File: config.mk
export PLATFORM = ihp-sg13g2
export DESIGN_NAME = freq_detect_mc_flat
export DESIGN_NICKNAME = d
export VERILOG_FILES = /design/src/rtl/freq_detect_pkg.sv /design/src/rtl/freq_detect_mc_if.sv /design/src/rtl/freq_window_counter.sv /design/src/rtl/freq_detect_mc.sv /design/src/flat_wrapper.sv
export SDC_FILE = /design/constraint.sdc
export NUM_CORES = 1
export LEC_CHECK = 0
export ABC_AREA = 0
export BUFFER_PORTS_ARGS = -buffer_cell sg13g2_buf_4
export CORE_MARGIN = 35
export CORE_UTILIZATION = 45
export CTS_CLUSTER_DIAMETER = 60
export DETAILED_ROUTE_END_ITERATION = 6
export GPL_TIMING_DRIVEN = 0
export SYNTH_ARGS = -nofsm -noshare
export SYNTH_HDL_FRONTEND = slang
export SYNTH_SLANG_ARGS = --single-unit
File: constraint.sdc
create_clock -name Clk_ref_i -period 2.95 [get_ports Clk_ref_i]
set_clock_uncertainty 0.2 [all_clocks]
set_input_delay 0.1475 -clock Clk_ref_i [delete_from_list [all_inputs] [get_ports Clk_ref_i]]
set_output_delay 0.1475 -clock Clk_ref_i [all_outputs]
set_load 0.02 [all_outputs]
File: src/rtl/freq_detect_pkg.sv
// Shared types and constants for the multi-channel frequency detector.
package freq_detect_pkg;

  typedef enum logic [2:0] {
    ST_IDLE,
    ST_SELECT,
    ST_PREPARE,
    ST_COUNT,
    ST_DETECT,
    ST_REPORT
  } state_e;

  localparam int unsigned MAG_SHIFT  = 10;
  localparam int unsigned INIT_W     = 5;
  localparam int unsigned MAG_INIT_W = 11;

endpackage

File: src/rtl/freq_detect_mc_if.sv
// Sweep control and per-channel report bus of freq_detect_mc.
interface freq_detect_mc_if #(
  parameter int unsigned WIDTH = 16,
  parameter int unsigned CH    = 4,
  parameter int unsigned IDX_W = (CH > 1) ? $clog2(CH) : 1
);
  logic             Start_i;
  logic [CH-1:0]    Ch_en_i;
  logic             Busy_o;
  logic             Finish_o;
  logic             Ch_valid_o;
  logic [IDX_W-1:0] Ch_idx_o;
  logic [WIDTH-1:0] Ch_result_o;
  logic [WIDTH-1:0] Ch_fullscale_o;
  logic [CH-1:0]    Ch_warning_o;
  logic [CH-1:0]    Ch_stuck_o;

  modport master (
    output Start_i, Ch_en_i,
    input  Busy_o, Finish_o, Ch_valid_o, Ch_idx_o, Ch_result_o,
           Ch_fullscale_o, Ch_warning_o, Ch_stuck_o
  );

  modport slave (
    input  Start_i, Ch_en_i,
    output Busy_o, Finish_o, Ch_valid_o, Ch_idx_o, Ch_result_o,
           Ch_fullscale_o, Ch_warning_o, Ch_stuck_o
  );
endinterface

File: src/rtl/freq_window_counter.sv
// Window countdown plus saturating pulse counter on the selected channel.
module freq_window_counter #(
  parameter int unsigned WIDTH = 16,
  parameter int unsigned CH    = 4,
  parameter int unsigned IDX_W = (CH > 1) ? $clog2(CH) : 1
) (
  input  logic             clk_i,
  input  logic             rst_ni,
  input  logic             start_i,
  input  logic [WIDTH-1:0] fullscale_i,
  input  logic [CH-1:0]    pulse_i,
  input  logic [IDX_W-1:0] sel_i,
  output logic             done_o,
  output logic [WIDTH-1:0] count_o
);

  logic             active_q, active_d;
  logic [WIDTH-1:0] remain_q, remain_d;
  logic [WIDTH-1:0] cnt_q, cnt_d;
  logic             pulse;

  assign pulse = pulse_i[sel_i];

  always_comb begin
    active_d = active_q;
    remain_d = remain_q;
    cnt_d    = cnt_q;
    if (start_i) begin
      // A zero-length window still measures for one cycle.
      remain_d = (fullscale_i == '0) ? WIDTH'(1) : fullscale_i;
      cnt_d    = '0;
      active_d = 1'b1;
    end else if (active_q) begin
      if (pulse && (cnt_q != '1)) cnt_d = cnt_q + WIDTH'(1);
      if (remain_q == WIDTH'(1)) active_d = 1'b0;
      else                       remain_d = remain_q - WIDTH'(1);
    end
  end

  always_ff @(posedge clk_i or negedge rst_ni) begin
    if (!rst_ni) begin
      active_q <= 1'b0;
      remain_q <= '0;
      cnt_q    <= '0;
    end else begin
      active_q <= active_d;
      remain_q <= remain_d;
      cnt_q    <= cnt_d;
    end
  end

  assign done_o  = active_q && (remain_q == WIDTH'(1));
  assign count_o = cnt_q;

endmodule

File: src/rtl/freq_detect_mc.sv
// Multi-channel auto-ranging frequency detector (sweep FSM + window counter).
// Optional build macro FREQ_DETECT_MC_STUCK_EN enables the stuck-channel flags.
module freq_detect_mc
  import freq_detect_pkg::*;
#(
  parameter int unsigned WIDTH = 16,
  parameter int unsigned CH    = 4,
  parameter int unsigned IDX_W = (CH > 1) ? $clog2(CH) : 1
) (
  input  logic                  Clk_ref_i,
  input  logic                  Rst_n_i,
  input  logic [CH-1:0]         Test_pulse_i,
  input  logic [INIT_W-1:0]     FullScaleInitial,
  input  logic [INIT_W-1:0]     LowerBoundInitial,
  input  logic [INIT_W-1:0]     UpperBoundInitial,
  input  logic [MAG_INIT_W-1:0] MagnifyInitial,
  input  logic [INIT_W-1:0]     MagnifyUpperLimit,
  freq_detect_mc_if.slave       bus
);

  state_e           state_q, state_d;
  logic             start_prev_q, start_prev_d;
  logic             rise_q, rise_d;
  logic [CH-1:0]    en_q, en_d;
  logic [CH-1:0]    done_q, done_d;
  logic [IDX_W-1:0] sel_q, sel_d;
  logic [WIDTH-1:0] magnify_q, magnify_d;
  logic [WIDTH-1:0] fs_q, fs_d;
  logic [WIDTH-1:0] up_q, up_d;
  logic [WIDTH-1:0] lo_q, lo_d;
  logic             busy_q, busy_d;
  logic             finish_q, finish_d;
  logic             valid_q, valid_d;
  logic [IDX_W-1:0] idx_q, idx_d;
  logic [WIDTH-1:0] result_q, result_d;
  logic [WIDTH-1:0] fs_out_q, fs_out_d;
  logic [CH-1:0]    warn_q, warn_d;
`ifdef FREQ_DETECT_MC_STUCK_EN
  logic [CH-1:0]    stuck_q, stuck_d;
`endif

  logic [CH-1:0]    pending;
  logic [IDX_W-1:0] pick;
  logic [WIDTH-1:0] prod_fs, prod_up, prod_lo;
  logic [31:0]      limit;
  logic             below_limit;
  logic             cnt_start;
  logic             cnt_done;
  logic [WIDTH-1:0] cnt;

  assign prod_fs     = magnify_q * WIDTH'(FullScaleInitial);
  assign prod_up     = magnify_q * WIDTH'(UpperBoundInitial);
  assign prod_lo     = magnify_q * WIDTH'(LowerBoundInitial);
  assign limit       = 32'(MagnifyUpperLimit) << MAG_SHIFT;
  assign below_limit = 32'(magnify_q) < limit;
  assign pending     = en_q & ~done_q;
  assign cnt_start   = (state_q == ST_PREPARE);

  always_comb begin
    pick = '0;
    for (int unsigned i = CH; i > 0; i--) begin
      if (pending[i-1]) pick = IDX_W'(i - 1);
    end
  end

  freq_window_counter #(
    .WIDTH (WIDTH),
    .CH    (CH),
    .IDX_W (IDX_W)
  ) u_win (
    .clk_i       (Clk_ref_i),
    .rst_ni      (Rst_n_i),
    .start_i     (cnt_start),
    .fullscale_i (prod_fs),
    .pulse_i     (Test_pulse_i),
    .sel_i       (sel_q),
    .done_o      (cnt_done),
    .count_o     (cnt)
  );

  always_comb begin
    state_d      = state_q;
    start_prev_d = bus.Start_i;
    rise_d       = bus.Start_i & ~start_prev_q;
    en_d         = en_q;
    done_d       = done_q;
    sel_d        = sel_q;
    magnify_d    = magnify_q;
    fs_d         = fs_q;
    up_d         = up_q;
    lo_d         = lo_q;
    finish_d     = 1'b0;
    valid_d      = 1'b0;
    idx_d        = idx_q;
    result_d     = result_q;
    fs_out_d     = fs_out_q;
    warn_d       = warn_q;
`ifdef FREQ_DETECT_MC_STUCK_EN
    stuck_d      = stuck_q;
`endif
    unique case (state_q)
      ST_IDLE: begin
        if (rise_q) begin
          en_d    = bus.Ch_en_i;
          done_d  = '0;
          warn_d  = '0;
`ifdef FREQ_DETECT_MC_STUCK_EN
          stuck_d = '0;
`endif
          state_d = ST_SELECT;
          // Finish is registered, so it is decided on the edge entering SELECT.
          finish_d = (bus.Ch_en_i == '0);
        end
      end
      ST_SELECT: begin
        if (pending != '0) begin
          sel_d     = pick;
          magnify_d = WIDTH'(MagnifyInitial);
          state_d   = ST_PREPARE;
        end else begin
          state_d = ST_IDLE;
        end
      end
      ST_PREPARE: begin
        fs_d    = prod_fs;
        up_d    = prod_up;
        lo_d    = prod_lo;
        state_d = ST_COUNT;
      end
      ST_COUNT: begin
        if (cnt_done) state_d = ST_DETECT;
      end
      ST_DETECT: begin
        if (((cnt == up_q) || (cnt == lo_q)) && below_limit) begin
          magnify_d = magnify_q << 1;
          state_d   = ST_PREPARE;
        end else begin
          valid_d       = 1'b1;
          idx_d         = sel_q;
          result_d      = cnt;
          fs_out_d      = fs_q;
          warn_d[sel_q] = warn_q[sel_q] | (cnt > up_q) | (cnt < lo_q) | ~below_limit;
`ifdef FREQ_DETECT_MC_STUCK_EN
          stuck_d[sel_q] = stuck_q[sel_q] | (cnt <= ((lo_q >> 3) + WIDTH'(1)));
`endif
          done_d[sel_q] = 1'b1;
          state_d       = ST_REPORT;
        end
      end
      ST_REPORT: begin
        state_d  = ST_SELECT;
        finish_d = (pending == '0);
      end
      default: state_d = ST_IDLE;
    endcase
    busy_d = (state_d != ST_IDLE);
  end

  always_ff @(posedge Clk_ref_i or negedge Rst_n_i) begin
    if (!Rst_n_i) begin
      state_q      <= ST_IDLE;
      start_prev_q <= 1'b0;
      rise_q       <= 1'b0;
      en_q         <= '0;
      done_q       <= '0;
      sel_q        <= '0;
      magnify_q    <= WIDTH'(1);
      fs_q         <= '0;
      up_q         <= '0;
      lo_q         <= '0;
      busy_q       <= 1'b0;
      finish_q     <= 1'b0;
      valid_q      <= 1'b0;
      idx_q        <= '0;
      result_q     <= '0;
      fs_out_q     <= '0;
      warn_q       <= '0;
`ifdef FREQ_DETECT_MC_STUCK_EN
      stuck_q      <= '0;
`endif
    end else begin
      state_q      <= state_d;
      start_prev_q <= start_prev_d;
      rise_q       <= rise_d;
      en_q         <= en_d;
      done_q       <= done_d;
      sel_q        <= sel_d;
      magnify_q    <= magnify_d;
      fs_q         <= fs_d;
      up_q         <= up_d;
      lo_q         <= lo_d;
      busy_q       <= busy_d;
      finish_q     <= finish_d;
      valid_q      <= valid_d;
      idx_q        <= idx_d;
      result_q     <= result_d;
      fs_out_q     <= fs_out_d;
      warn_q       <= warn_d;
`ifdef FREQ_DETECT_MC_STUCK_EN
      stuck_q      <= stuck_d;
`endif
    end
  end

  assign bus.Busy_o         = busy_q;
  assign bus.Finish_o       = finish_q;
  assign bus.Ch_valid_o     = valid_q;
  assign bus.Ch_idx_o       = idx_q;
  assign bus.Ch_result_o    = result_q;
  assign bus.Ch_fullscale_o = fs_out_q;
  assign bus.Ch_warning_o   = warn_q;
`ifdef FREQ_DETECT_MC_STUCK_EN
  assign bus.Ch_stuck_o     = stuck_q;
`else
  assign bus.Ch_stuck_o     = '0;
`endif

endmodule

File: src/flat_wrapper.sv
// flat-port wrapper written by rule: the top's interface ports become plain ports
module freq_detect_mc_flat import freq_detect_pkg::*;
#(
  parameter int unsigned WIDTH = 16,
  parameter int unsigned CH    = 4,
  parameter int unsigned IDX_W = (CH > 1) ? $clog2(CH) : 1
)
  (Clk_ref_i, Rst_n_i, Test_pulse_i, FullScaleInitial, LowerBoundInitial, UpperBoundInitial, MagnifyInitial, MagnifyUpperLimit, bus_Start_i, bus_Ch_en_i, bus_Busy_o, bus_Finish_o, bus_Ch_valid_o, bus_Ch_idx_o, bus_Ch_result_o, bus_Ch_fullscale_o, bus_Ch_warning_o, bus_Ch_stuck_o);
  freq_detect_mc_if #(.WIDTH(WIDTH), .CH(CH), .IDX_W(IDX_W)) bus_i ();
  input  logic Clk_ref_i;
  input  logic Rst_n_i;
  input  logic [CH-1:0] Test_pulse_i;
  input  logic [INIT_W-1:0] FullScaleInitial;
  input  logic [INIT_W-1:0] LowerBoundInitial;
  input  logic [INIT_W-1:0] UpperBoundInitial;
  input  logic [MAG_INIT_W-1:0] MagnifyInitial;
  input  logic [INIT_W-1:0] MagnifyUpperLimit;
  input wire logic [$bits(bus_i.Start_i)-1:0] bus_Start_i;
  input wire logic [$bits(bus_i.Ch_en_i)-1:0] bus_Ch_en_i;
  output wire logic [$bits(bus_i.Busy_o)-1:0] bus_Busy_o;
  output wire logic [$bits(bus_i.Finish_o)-1:0] bus_Finish_o;
  output wire logic [$bits(bus_i.Ch_valid_o)-1:0] bus_Ch_valid_o;
  output wire logic [$bits(bus_i.Ch_idx_o)-1:0] bus_Ch_idx_o;
  output wire logic [$bits(bus_i.Ch_result_o)-1:0] bus_Ch_result_o;
  output wire logic [$bits(bus_i.Ch_fullscale_o)-1:0] bus_Ch_fullscale_o;
  output wire logic [$bits(bus_i.Ch_warning_o)-1:0] bus_Ch_warning_o;
  output wire logic [$bits(bus_i.Ch_stuck_o)-1:0] bus_Ch_stuck_o;
  assign bus_i.Start_i = bus_Start_i;
  assign bus_i.Ch_en_i = bus_Ch_en_i;
  assign bus_Busy_o = bus_i.Busy_o;
  assign bus_Finish_o = bus_i.Finish_o;
  assign bus_Ch_valid_o = bus_i.Ch_valid_o;
  assign bus_Ch_idx_o = bus_i.Ch_idx_o;
  assign bus_Ch_result_o = bus_i.Ch_result_o;
  assign bus_Ch_fullscale_o = bus_i.Ch_fullscale_o;
  assign bus_Ch_warning_o = bus_i.Ch_warning_o;
  assign bus_Ch_stuck_o = bus_i.Ch_stuck_o;
  freq_detect_mc #(.WIDTH(WIDTH), .CH(CH), .IDX_W(IDX_W)) u_core (.Clk_ref_i(Clk_ref_i), .Rst_n_i(Rst_n_i), .Test_pulse_i(Test_pulse_i), .FullScaleInitial(FullScaleInitial), .LowerBoundInitial(LowerBoundInitial), .UpperBoundInitial(UpperBoundInitial), .MagnifyInitial(MagnifyInitial), .MagnifyUpperLimit(MagnifyUpperLimit), .bus(bus_i));
endmodule
==> Word-level counts from Yosys, hierarchy flattened <==
Index checks and enable logic that the tools add are counted.
{ "classes": {"addsub": 2, "magnitude_cmp": 5, "bitwise_logic": 10, "n_reduce_logical": 22, "multipliers": 3, "mux": 38, "eq_ne": 14} }
{ "ops": {"columns": ["cell", "count"], "rows": [
  ["two-way mux 16 bit", 9],
  ["multiplier 16 x 5 -> 16 bit", 3],
  ["== test 16 bit", 2],
  ["case mux 16 bit (2 select lines)", 1],
  ["case mux 3 bit (6 select lines)", 1],
  ["adder 16 x 1 -> 16 bit, second input constant", 1],
  ["== test 16 x 1 -> 1 bit, second input constant", 1],
  ["> comparator 16 bit", 1],
  ["logical NOT 16 bit", 1],
  ["< comparator 16 x 15 -> 1 bit", 1],
  ["< comparator 16 bit", 1],
  ["inequality test 16 bit, second input constant", 1],
  ["case mux 4 bit (2 select lines)", 2],
  ["subtractor 16 x 1 -> 16 bit, second input constant", 1],
  ["two-way mux 4 bit", 3],
  ["two-way mux 2 bit", 5],
  ["AND reduction 2 bit", 5],
  ["two-way mux 1 bit", 9],
  ["two-way mux 3 bit", 3],
  ["logical NOT 4 bit", 2],
  ["inequality test 2 x 1 -> 1 bit, second input constant", 4],
  ["nonzero test 2 bit", 4],
  ["== test 3 x 2 -> 1 bit, second input constant", 2],
  ["== test 3 bit, second input constant", 2],
  ["20 further kinds", 29]
]} }
{ "word_totals": {"register_bits": 153, "output_inout_bits": 45, "input_bits": 42, "elab_cells": 114} }

==> Depth between registers and ports, before layout <==
Gate-level depths: netlist (run 1).
{ "logic_depth": {"word_depth": 8, "mapped_depth": 27, "mapped_depth_nobuf": 18} }

==> Hierarchy <==
A second synthesis (run 1) with hierarchy kept.
{ "unflattened": {"cells_unflattened": 2102, "area_unflattened_um2": 26919.1} }
{ "by_module_without_submodules": {"columns": ["mod", "n_inst", "cells_each", "area_per_inst_um2", "seq_area_each_um2"], "rows": [
  ["freq_detect_mc", 1, 1899, 23584.3, 5878.7],
  ["freq_window_counter", 1, 203, 3334.8, 1616.6]
]} }

==> Worst setup path after synthesis (run 1) <==
Ideal clock, no wire load.
{ "synth_path": {"path_type": "register -> register", "startpoint": "reg u_core.magnify_q[1]", "endpoint": "reg u_core.up_q[14]", "t_arrival_ns": 2.806, "slack_ns": -0.174, "path_stages_with_launch": 24, "path_buffers": 5, "period_less_slack_ns": 3.124, "setup_time_ns": 0.118, "required_ns": 2.632, "cell_sequence": "dfrbpq_1 -> buf_8 -> nand4_1 -> a21oi_2 -> xor2_1 -> xnor2_1 -> xnor2_1 -> nand4_1 -> a22oi_1 -> nor2_2 -> o21ai_1 -> buf_2 -> a22oi_1 -> a221oi_1 -> buf_4 -> nor3_1 -> nor4_2 -> nand4_1 -> buf_4 -> buf_16 -> mux2_1 -> nor4_2 -> mux2_1 -> nand2_1"} }
{ "synth_between": {"elab_chain_cells": 1} }
{ "synth_lines": {"columns": ["item", "line", "text"], "rows": [
  ["start: declaration", "freq_detect_mc.sv:27", "logic [WIDTH-1:0] magnify_q, magnify_d;"],
  ["start signal: assignment", "freq_detect_mc.sv:188", "magnify_q <= magnify_d;"],
  ["multiplier 16 x 5 -> 16 bit", "freq_detect_mc.sv:52", "assign prod_up = magnify_q * WIDTH'(UpperBoundInitial);"],
  ["end signal: assignment", "freq_detect_mc.sv:190", "up_q <= up_d;"],
  ["end: declaration", "freq_detect_mc.sv:29", "logic [WIDTH-1:0] up_q, up_d;"]
]} }
Every way passes these cells.
A chain may end at the register's enable or synchronous reset.

==> Worst setup path in the final report (run 1) <==
{ "layout_path": {"startpoint": "reg u_core.magnify_q[2]", "endpoint": "reg u_core.up_q[14]"} }
The elaborated chain is that of the path after synthesis.

==> reports/qor.csv, run 1 <==
stage,metric,value,unit
detailed_routing,DRC violations left,0,
cts,total CTS buffers,49,
die,Core Footprint,58200,sq um
sta,fmax,283,MHz
die,die area,99000,sq um
logic_synthesis,Mapped Cells,2142,
cts,# H-tree levels,5,
hold_path,Hold Path Origin,u_core.start_prev_q,
setup_path,Crit path top cell by count,a22oi_1,
detailed_routing,final WL,68700,um
cts,CTS root buf,buf_8,
setup_path,worst reg2reg setup slack,-580,ps
detailed_routing,Metal4 Routed Length,3910,um
setup_path,Critical Path Source,u_core.magnify_q[2],
sta,final setup violating endpoints,26,
sta,setup repair after global routing missed its margin,yes,
cts,Bufs on Longest Clock Path,3,
sta,"Min Clock Period, post-route",3530,ps
detailed_routing,DRT antenna net count,0,
cts,CTS tree,built,
grt,first-pass GRT wire length,102000,um
logic_synthesis,synth unique cells,37,
setup_path,crit path max fanout,8,
grt,gr ovfl total,0,
layout,Area growth syn-to-layout,22.0,%
logic_synthesis,synthesized area per cell,12.6,sq um
setup_path,crit start category,flip-flop,
hold_path,worst hold path type,reg -> reg,
placed_design,port bufs,68,
logic_synthesis,"Cell Area, Synth",26900,sq um
sta,period utilization,120,%
sta,Final Hold Fails,0,
setup_path,CP max stage delay,190,ps
logic_synthesis,post-synthesis sequential area ratio,27.8,%
detailed_routing,initial DRC count,907,
placed_design,RePlAce Congestion,0.494,
die,Initial Util,46.3,%
sta,hold slack,32.9,ps
layout,most frequent cells in the layout,"buf_1 (396), nand2_1 (319), o21ai_1 (228)",
detailed_routing,TritonRoute pass-1 iters,5,
detailed_routing,DR vias/cell,6.15,
grt,vias in the first global route,14916,
setup_path,critical path type,reg -> reg,
setup_path,cell family with most CP delay,buffers and inverters,
cts,worst-skew pair later-pin latency,380,ps
setup_path,RR Startpoint,u_core.magnify_q[2],
die,tap cells,0,
logic_synthesis,Main synth FF type,dfrbpq_1,
layout,"most common cell after layout, fill and taps aside",buf_1,
sta,Setup WS post-layout,-581,ps
logic_synthesis,synthesized flop and latch total,153,
sta,Slew headroom,87.1,%
die,Die X,315,um
setup_path,Setup crit end kind,flip-flop,
detailed_routing,routed via count,15767,
setup_path,critical path's slowest cell,dfrbpq_2,
layout,Inserted Diodes,0,
sta,Tightest Pin Transition,324,ps
setup_path,Worst Path Required,3000,ps
cts,clk sinks,153,
sta,Slew Limit Fails,0,
grt,initial antenna violation count,0,
detailed_routing,wire length on Metal2,34400,um
layout,Final #Nets,2601,
die,row count,63,
flow_run,number of max-cap violations,0,
grt,GRT Total Usage,8.79,%
layout,Fillers,3297,
cts,"CTS clk-pin slew, worst paths",30,ps
die,IO Count,87,
layout,layout cell share with drive strength beyond 1,11.6,%
detailed_routing,WL/cell,26.8,um
setup_path,Critical Path AT,3580,ps
grt,largest net degree at the start of global routing,17,
setup_path,Critical path buffers and inverters,8,
detailed_routing,wire length on Metal3,30300,um
outcome,failing checks,"max-fanout violations, negative setup slack",
sta,max-fanout violation count,1,
logic_synthesis,Ys Warns,1,
placed_design,HPWL after DPL,54100,um
die,die height,315,um
outcome,status,finished with violations,
[cells in the mapped netlist (2+ instances only)]
master,number,area share (%)
a21oi_1,127,4.3
a21o_1,34,1.6
or3_1,14,0.66
mux4_1,2,0.28
or2_1,35,1.2
nor3_1,47,1.6
or4_1,5,0.27
inv_1,82,1.7
nand3b_1,5,0.24
buf_2,17,0.57
xnor2_1,226,12
and4_1,4,0.22
nor2_2,3,0.12
buf_1,178,4.8
xor2_1,91,4.9
o21ai_1,228,7.7
nor4_2,3,0.24
nor3_2,2,0.12
nor4_1,11,0.44
and3_1,11,0.52
nor2b_1,53,1.8
a221oi_1,33,1.8
buf_8,10,0.88
nand2b_1,57,1.9
mux2_1,31,2.1
nand2_1,334,9.0
buf_4,7,0.38
a22oi_1,35,1.4
dfrbpq_1,153,28
and2_1,58,2.0
nand3_1,31,1.0
nand2_2,4,0.16
nor2_1,184,5.0
nand4_1,24,0.97
[metal layers]
layer / global-route usage, % / vias up / part of all wire [%]
Metal5: 0.0416 / - / 0.18
Metal1: - / 7983 / -
Metal4: 0.355 / 11 / 5.7
Metal2: 21.3 / 7223 / 50
Metal3: 14.2 / 550 / 44
[sequential cells by signal, summed over array words and instances, names as in the netlist, 2 cells and up]
| register | cells |
|---|---|
| u_core.up_q | 16 |
| u_core.u_win.count_o | 16 |
| u_core.bus.Ch_warning_o | 4 |
| u_core.lo_q | 16 |
| u_core.bus.Ch_idx_o | 2 |
| u_core.bus.Ch_fullscale_o | 16 |
| u_core.en_q | 4 |
| u_core.sel_q | 2 |
| u_core.magnify_q | 16 |
| u_core.u_win.remain_q | 16 |
| u_core.bus.Ch_result_o | 16 |
| u_core.fs_q | 16 |
| u_core.state_q | 3 |
| u_core.done_q | 4 |
[cell families (layout without fill, tap and decap cells)]
kind of cell	Yosys count	count (layout)	synth area share [%]
multiplexers	33	33	2.37
buffers and inverters	295	714	8.45
AND/OR/NAND/NOR	885	885	27.4
flip-flops	153	153	27.8
AO/OA/AOI/OAI	458	458	16.8
other	1	4	0.0270
XOR/XNOR	317	317	17.1
[per-stage QoR]
stage / std cells / utilization [%] / setup TNS [ps] / instance area, sq um / setup slack [ps]
finish: 2564 / 56.4 / -8240 / 32800 / -581
global route: 2564 / 56.4 / -12970 / 32800 / -733
CTS: 2535 / 55.6 / -6220 / 32400 / -416
detailed placement: 2333 / 49.5 / -45960 / 28800 / -1620
global placement: 2213 / 48.0 / -8310 / 27900 / -597
floorplan: 2145 / - / -181 / 27000 / -128
[final timing paths]
check                                   to  cells past startpoint
max                        u_core.up_q[14]                     26
min                          u_core.rise_q                      1
max reg2reg                u_core.up_q[14]                     26
min reg2reg                  u_core.rise_q                      1
max in group asynchronous   u_core.up_q[8]                      6
min in group asynchronous  u_core.sel_q[0]                      3
[cell type report]
type / count / area [sq um] / area share, %
Buffer: 201 / 1910 / 5.82
Clock buffer: 49 / 1500 / 4.58
Clock inverter: 7 / 38.1 / 0.116
Inverter: 82 / 448 / 1.36
Multi-Input combinational cell: 1693 / 17500 / 53.2
Sequential cell: 153 / 7500 / 22.8
Tie cell: 4 / 29.0 / 0.0884
Timing Repair Buffer: 375 / 3950 / 12.0
[what timing repair did]
item | in CTS | in global routing
gates resized for setup | 125 | 55
setup endpoints to repair | 83 | 80
pin swaps | 89 | 73
hold buffers | 17 | 1
setup buffers | 140 | 49
hold endpoints to repair | 19 | 1
Power of run 1 is not shown: default switching activity piles up to over one toggle a cycle in this logic, so the estimate is an artifact.
==> inputs of run 2 (changes only) <==
--- a/config.mk
+++ b/config.mk
@@ -12,6 +12,7 @@
 export CTS_CLUSTER_DIAMETER = 60
 export DETAILED_ROUTE_END_ITERATION = 6
 export GPL_TIMING_DRIVEN = 0
+export PLACE_DENSITY = 0.6
 export SYNTH_ARGS = -nofsm -noshare
 export SYNTH_HDL_FRONTEND = slang
 export SYNTH_SLANG_ARGS = --single-unit
==> reports/qor.csv, run 2 (same netlist as run 1, synthesis figures left out) <==
stage,metric,value,unit,change
cts,# H-tree levels,5,,unchanged
outcome,status,finished with violations,,
setup_path,Worst Path Required,2990,ps,about the same
cts,CTS tree,built,,
sta,setup TNS,-10190,ps,-1950 ps
setup_path,Crit path top cell by count,o21ai_1,,
sta,"Min Clock Period, post-route",3540,ps,+5.71 ps
detailed_routing,DRT antenna net count,0,,unchanged
sta,Slew headroom,82.4,%,-4.7 points
detailed_routing,final WL,70800,um,+3.0%
sta,fmax,283,MHz,-0.16%
grt,largest net degree at the start of global routing,17,,unchanged
setup_path,r2r endpoint,u_core.u_win.remain_q[0],,
die,row count,63,,unchanged
outcome,failing checks,"max-fanout violations, negative setup slack",,
layout,Area growth syn-to-layout,21.6,%,
sta,Slew Limit Fails,0,,unchanged
sta,hold slack,45.2,ps,+12.4 ps
detailed_routing,TritonRoute pass-1 iters,5,,unchanged
grt,first-pass GRT wire length,105000,um,+2.7%
setup_path,R2R cell count,22,,-15%
hold_path,Hold Path Origin,LowerBoundInitial[0],,
layout,"most common cell after layout, fill and taps aside",buf_1,,
cts,Bufs on Longest Clock Path,3,,unchanged
cts,clk sinks,153,,unchanged
die,die area,99000,sq um,unchanged
setup_path,crit path max fanout,8,,unchanged
layout,Multi-input gate area,17400,sq um,-0.23%
layout,Inserted Diodes,0,,unchanged
layout,Finished Cell Area,32700,sq um,-0.31%
sta,Setup WS post-layout,-587,ps,-5.71 ps
setup_path,Critical Path AT,3580,ps,about the same
sta,Final Hold Fails,0,,unchanged
sta,period utilization,120,%,+0.19 points
hold_path,hold path cells,4,,+3
layout,layout cell share with drive strength beyond 1,11.4,%,-0.20 points
die,tap cells,0,,unchanged
cts,CTS root buf,buf_8,,
placed_design,port bufs,68,,unchanged
setup_path,RR Startpoint,u_core.magnify_q[2],,
placed_design,HPWL after DPL,55800,um,+3.3%
hold_path,Worst Hold End,u_core.lo_q[0],,
setup_path,critical path's slowest cell,a221oi_1,,
sta,Tightest Pin Transition,441,ps,+117 ps
grt,GRT Total Usage,9.12,%,+0.33 points
hold_path,worst hold path type,in -> reg,,
setup_path,crit start category,flip-flop,,
grt,initial antenna violation count,0,,unchanged
grt,gr ovfl total,0,,unchanged
setup_path,worst path cell trace,"buf_8, buf_16, buf_2, buf_8, xor2_1, o21ai_1, a221oi_1, xor2_1, buf_1, nor2_1, or2_1, a221oi_1, o21ai_1, a21oi_2, nor2_2, nor2_2, o21ai_1, a221oi_1, xnor2_1, or4_1, or4_1, o21ai_1",,
layout,Sequential Area,7500,sq um,unchanged
sta,max-fanout violation count,1,,unchanged
die,Initial Util,46.3,%,unchanged
detailed_routing,DR vias/cell,6.09,,-0.91%
die,Core Footprint,58200,sq um,unchanged
detailed_routing,DRC violations left,0,,unchanged
cts,"CTS clk-pin slew, worst paths",30,ps,about the same
detailed_routing,initial DRC count,924,,+1.9%
cts,worst-skew pair later-pin latency,370,ps,about the same
die,die height,315,um,unchanged
setup_path,CP max stage delay,250,ps,+60 ps
setup_path,worst reg2reg setup slack,-590,ps,about the same
detailed_routing,routed via count,15635,,-0.84%
die,IO Count,87,,unchanged
sta,setup repair after global routing missed its margin,yes,,
detailed_routing,WL/cell,27.6,um,+2.9%
die,Die X,315,um,unchanged
grt,vias in the first global route,15088,,+1.2%
placed_design,dpl cell area,28800,sq um,about the same
layout,Final #Nets,2603,,+0.077%
flow_run,number of max-cap violations,0,,unchanged
setup_path,critical path type,reg -> reg,,
layout,most frequent cells in the layout,"buf_1 (396), nand2_1 (318), o21ai_1 (228)",,
cts,total CTS buffers,49,,unchanged
sta,final setup violating endpoints,30,,+15%
setup_path,Setup crit end kind,flip-flop,,
placed_design,RePlAce Congestion,0.496,,+0.41%
layout,Fillers,3387,,+2.7%
## run 2: cell count changes in the layout (fill, tap and decap cells not counted), moves of 2 or more
cell / before / now
a21oi_2: 24 / 15
buf_16: 28 / 25
buf_8: 57 / 59
a21oi_1: 104 / 113
buf_2: 46 / 49
## run 2: layout make-up
cell class | instances | share of cell area, %
clock buffer | 49 | 4.60
inverter | 82 | 1.37
buffer | 200 | 5.75
multi-input combinational | 1693 | 53.2
sequential | 153 | 22.9
tie | 4 | 0.0887
timing repair buffer | 378 | 12.0
clock inverter | 7 | 0.116
## run 2: worst max path at each step
stage,from,end
floorplan,u_core.magnify_q[2],u_core.up_q[14]
global placement,u_core.magnify_q[1],u_core.u_win.remain_q[0]
detailed placement,u_core.magnify_q[2],u_core.u_win.remain_q[0]
CTS,u_core.magnify_q[2],u_core.u_win.remain_q[0]
global route,u_core.magnify_q[2],u_core.up_q[9]
finish,u_core.magnify_q[2],u_core.u_win.remain_q[0]
## run 2: through the flow
step | instances | util (%) | worst slack, ps
floorplan | 2145 | - | -128
global placement | 2213 | 48.0 | -644
detailed placement | 2334 | 49.5 | -1660
CTS | 2535 | 55.6 | -400
global route | 2566 | 56.3 | -880
finish | 2566 | 56.3 | -587
## run 2: metal layers
metal	wire (um)	vias up	GRT usage, %
Metal5	65	-	0
Metal4	4020	7	0.342
Metal3	31800	537	15.0
Metal2	34800	7108	21.8
Metal1	-	7983	-
## run 2: worst max-delay path: cells and delay by family, from the launching register on
family	cells	cell delay, ps
AO/OA/AOI/OAI	8	1280
AND/OR/NAND/NOR	6	770
XOR/XNOR	3	530
buffers and inverters	5	430
flip-flops	1	190
## run 2: what timing repair did
| action | CTS | global route |
|---|---|---|
| endpoints found under the setup margin | 78 | 77 |
| hold endpoints to repair | 19 | 0 |
| setup buffers | 141 | 65 |
| gates resized for setup | 125 | 45 |
| pin swaps | 99 | 94 |
| cloned | 0 | 0 |
| hold buffers | 17 | 0 |
Power of run 2 is left out for the same reason.
==> inputs of run 3 (changes only) <==
--- a/config.mk
+++ b/config.mk
@@ -8,11 +8,12 @@
 export ABC_AREA = 0
 export BUFFER_PORTS_ARGS = -buffer_cell sg13g2_buf_4
 export CORE_MARGIN = 35
-export CORE_UTILIZATION = 45
+export CORE_UTILIZATION = 50
 export CTS_CLUSTER_DIAMETER = 60
+export CTS_CLUSTER_SIZE = 6
 export DETAILED_ROUTE_END_ITERATION = 6
 export GPL_TIMING_DRIVEN = 0
-export PLACE_DENSITY = 0.6
+export PLACE_DENSITY = 0.64
 export SYNTH_ARGS = -nofsm -noshare
 export SYNTH_HDL_FRONTEND = slang
 export SYNTH_SLANG_ARGS = --single-unit
==> constraint.sdc (replaced) <==
create_clock -name Clk_ref_i -period 3.8 [get_ports Clk_ref_i]
set_clock_uncertainty 0.2 [all_clocks]
set_input_delay 0.19 -clock Clk_ref_i [delete_from_list [all_inputs] [get_ports Clk_ref_i]]
set_output_delay 0.19 -clock Clk_ref_i [all_outputs]
set_load 0.02 [all_outputs]
==> reports/qor.csv, run 3 (same netlist as run 1, synthesis figures left out) <==
stage,metric,value,unit,change
grt,gr ovfl total,0,,unchanged
detailed_routing,DR vias/cell,6.18,,+1.5%
setup_path,R2R cell count,27,,+23%
die,tap cells,0,,unchanged
setup_path,worst reg2reg setup slack,170,ps,+760 ps
setup_path,Setup crit end kind,flip-flop,,
setup_path,RR Startpoint,u_core.magnify_q[0],,
sta,setup TNS,0,ps,"+10,190 ps"
sta,hold slack,19.7,ps,-25.5 ps
hold_path,Hold Path Origin,LowerBoundInitial[0],,
grt,first-pass GRT wire length,98300,um,-6.3%
cts,Bufs on Longest Clock Path,3,,unchanged
detailed_routing,WL/cell,26.5,um,-3.8%
setup_path,Critical Path AT,3670,ps,+90 ps
layout,layout cell share with drive strength beyond 1,8.27,%,-3.2 points
pwr,Peak VDD IR,12600,uV,
pwr,leak pwr,1520,nW,
die,Initial Util,51.2,%,+4.9 points
sta,final setup violating endpoints,0,,-100%
layout,Area growth syn-to-layout,15.7,%,
detailed_routing,final WL,64800,um,-8.4%
placed_design,RePlAce Congestion,0.518,,+4.6%
cts,worst-skew pair later-pin latency,370,ps,about the same
cts,"CTS clk-pin slew, worst paths",30,ps,about the same
outcome,status,finished with violations,,
setup_path,r2r endpoint,u_core.u_win.remain_q[0],,
layout,Fillers,2955,,-13%
detailed_routing,initial DRC count,810,,-12%
layout,most frequent cells in the layout,"nand2_1 (329), buf_1 (316), o21ai_1 (228)",,
placed_design,cell count after placement,2334,,unchanged
hold_path,worst hold path type,in -> reg,,
die,IO Count,87,,unchanged
hold_path,Worst Hold End,u_core.lo_q[0],,
layout,final core utilization,59.2,%,+3.0 points
die,row count,60,,-4.8%
sta,fmax,276,MHz,-2.6%
placed_design,port bufs,68,,unchanged
layout,"most common cell after layout, fill and taps aside",nand2_1,,
cts,CTS tree,built,,
sta,Final Hold Fails,0,,unchanged
sta,Slew Limit Fails,0,,unchanged
detailed_routing,DRC violations left,0,,unchanged
sta,Tightest Pin Transition,363,ps,-78.1 ps
sta,Setup WS post-layout,170,ps,+757 ps
pwr,Pwr Density,433,nW/um^2,
outcome,failing checks,max-fanout violations,,
die,die height,302,um,-4.0%
sta,setup repair after global routing missed its margin,yes,,
sta,Slew headroom,85.5,%,+3.1 points
setup_path,crit path max fanout,8,,unchanged
sta,period utilization,95.5,%,-24 points
detailed_routing,TritonRoute pass-1 iters,5,,unchanged
sta,max-fanout violation count,1,,unchanged
grt,initial antenna violation count,1,,+1
sta,"Min Clock Period, post-route",3630,ps,+92.7 ps
die,Die X,302,um,-4.0%
grt,GRT Total Usage,9.13,%,+0.017 points
die,die area,91200,sq um,-7.8%
cts,clk sinks,153,,unchanged
grt,largest net degree at the start of global routing,17,,unchanged
cts,# H-tree levels,5,,unchanged
layout,Layout Cells excl Fill,2444,,-4.8%
placed_design,HPWL after DPL,52600,um,-5.7%
setup_path,crit start category,flip-flop,,
cts,total CTS buffers,49,,unchanged
setup_path,critical path type,reg -> reg,,
placed_design,dpl ws,-556,ps,+1100 ps
hold_path,hold path cells,4,,unchanged
grt,vias in the first global route,14660,,-2.8%
die,Core Footprint,52600,sq um,-9.6%
layout,Inserted Diodes,0,,unchanged
detailed_routing,routed via count,15116,,-3.3%
cts,CTS root buf,buf_8,,
detailed_routing,DRT antenna net count,0,,unchanged
layout,Final #Nets,2481,,-4.7%
flow_run,number of max-cap violations,0,,unchanged
setup_path,Worst Path Required,3840,ps,+850 ps
## run 3: report_power, final
| part | switching (mW) | internal, mW |
|---|---|---|
| Sequential | 0.168 | 2.86 |
| Combinational | 4.93 | 3.66 |
| Clock | 0.619 | 1.25 |
## run 3: per-stage QoR
step           power, mW  cell area, sq um
3_3_place_gp        10.8             27900
5_1_grt             14.5             31200
3_5_place_dp        11.2             28800
6_report            13.5             31200
4_1_cts             13.1             30700
2_1_floorplan       9.26             26900
## run 3: area by class of cell
cell class              count  area, sq um  area share (%)
clock inverters             7         38.1           0.122
plain buffers             212         1820            5.83
inverters                  82          446            1.43
clock buffers              49         1500            4.83
multi-input cells        1693        17200            55.3
flip-flops and latches    153         7500            24.1
repair buffers            244         2600            8.35
tie cells                   4         29.0          0.0932
## run 3: repair_timing
item | 4_1_cts | 5_1_grt
hold buffers | 16 | 1
pin swaps | 7 | 44
gates cloned | 0 | 0
endpoints found under the setup margin | 23 | 15
setup buffers | 12 | 26
gates resized for setup | 19 | 39
endpoints found under the hold margin | 18 | 1
## run 3: per-layer routing
layer,part of all wire [%],wire (um),vias up,GRT usage (%)
Metal1,-,-,7744,-
Metal2,49,32000,6924,21.8
Metal3,46,29500,442,15.1
Metal4,5.0,3260,6,0.243
Metal5,0.074,48,-,0
## run 3: worst max-delay path, cell delays in order (launching register included)
cell and delay (ps):
dfrbpq_1 180, buf_4 110, buf_4 120, buf_8 90
buf_4 90, buf_4 120, o21ai_1 80, a221oi_1 250
xor2_1 230, a22oi_1 90, or2_1 120, buf_1 100
a221oi_1 230, buf_1 120, buf_1 70, buf_1 70
buf_1 70, buf_1 70, buf_1 70, buf_1 70
buf_1 60, nor2_1 40, xnor2_1 130, or3_1 180
or3_1 130, or4_1 160, or4_1 170, o21ai_1 80
## run 3: worst max path at each step
| stage | from | to | slack (ps) | cells past startpoint |
|---|---|---|---|---|
| after floorplan | UpperBoundInitial[3] | u_core.up_q[14] | 670 | 27 |
| after global placement | u_core.magnify_q[1] | u_core.up_q[14] | 260 | 25 |
| after detailed placement | u_core.magnify_q[2] | u_core.u_win.remain_q[0] | -560 | 24 |
| after CTS | u_core.magnify_q[2] | u_core.u_win.remain_q[0] | 2 | 25 |
| after global routing | u_core.magnify_q[1] | u_core.up_q[14] | -80 | 25 |
| final | u_core.magnify_q[0] | u_core.u_win.remain_q[0] | 170 | 27 |
Power figures use the tool's default switching activity.
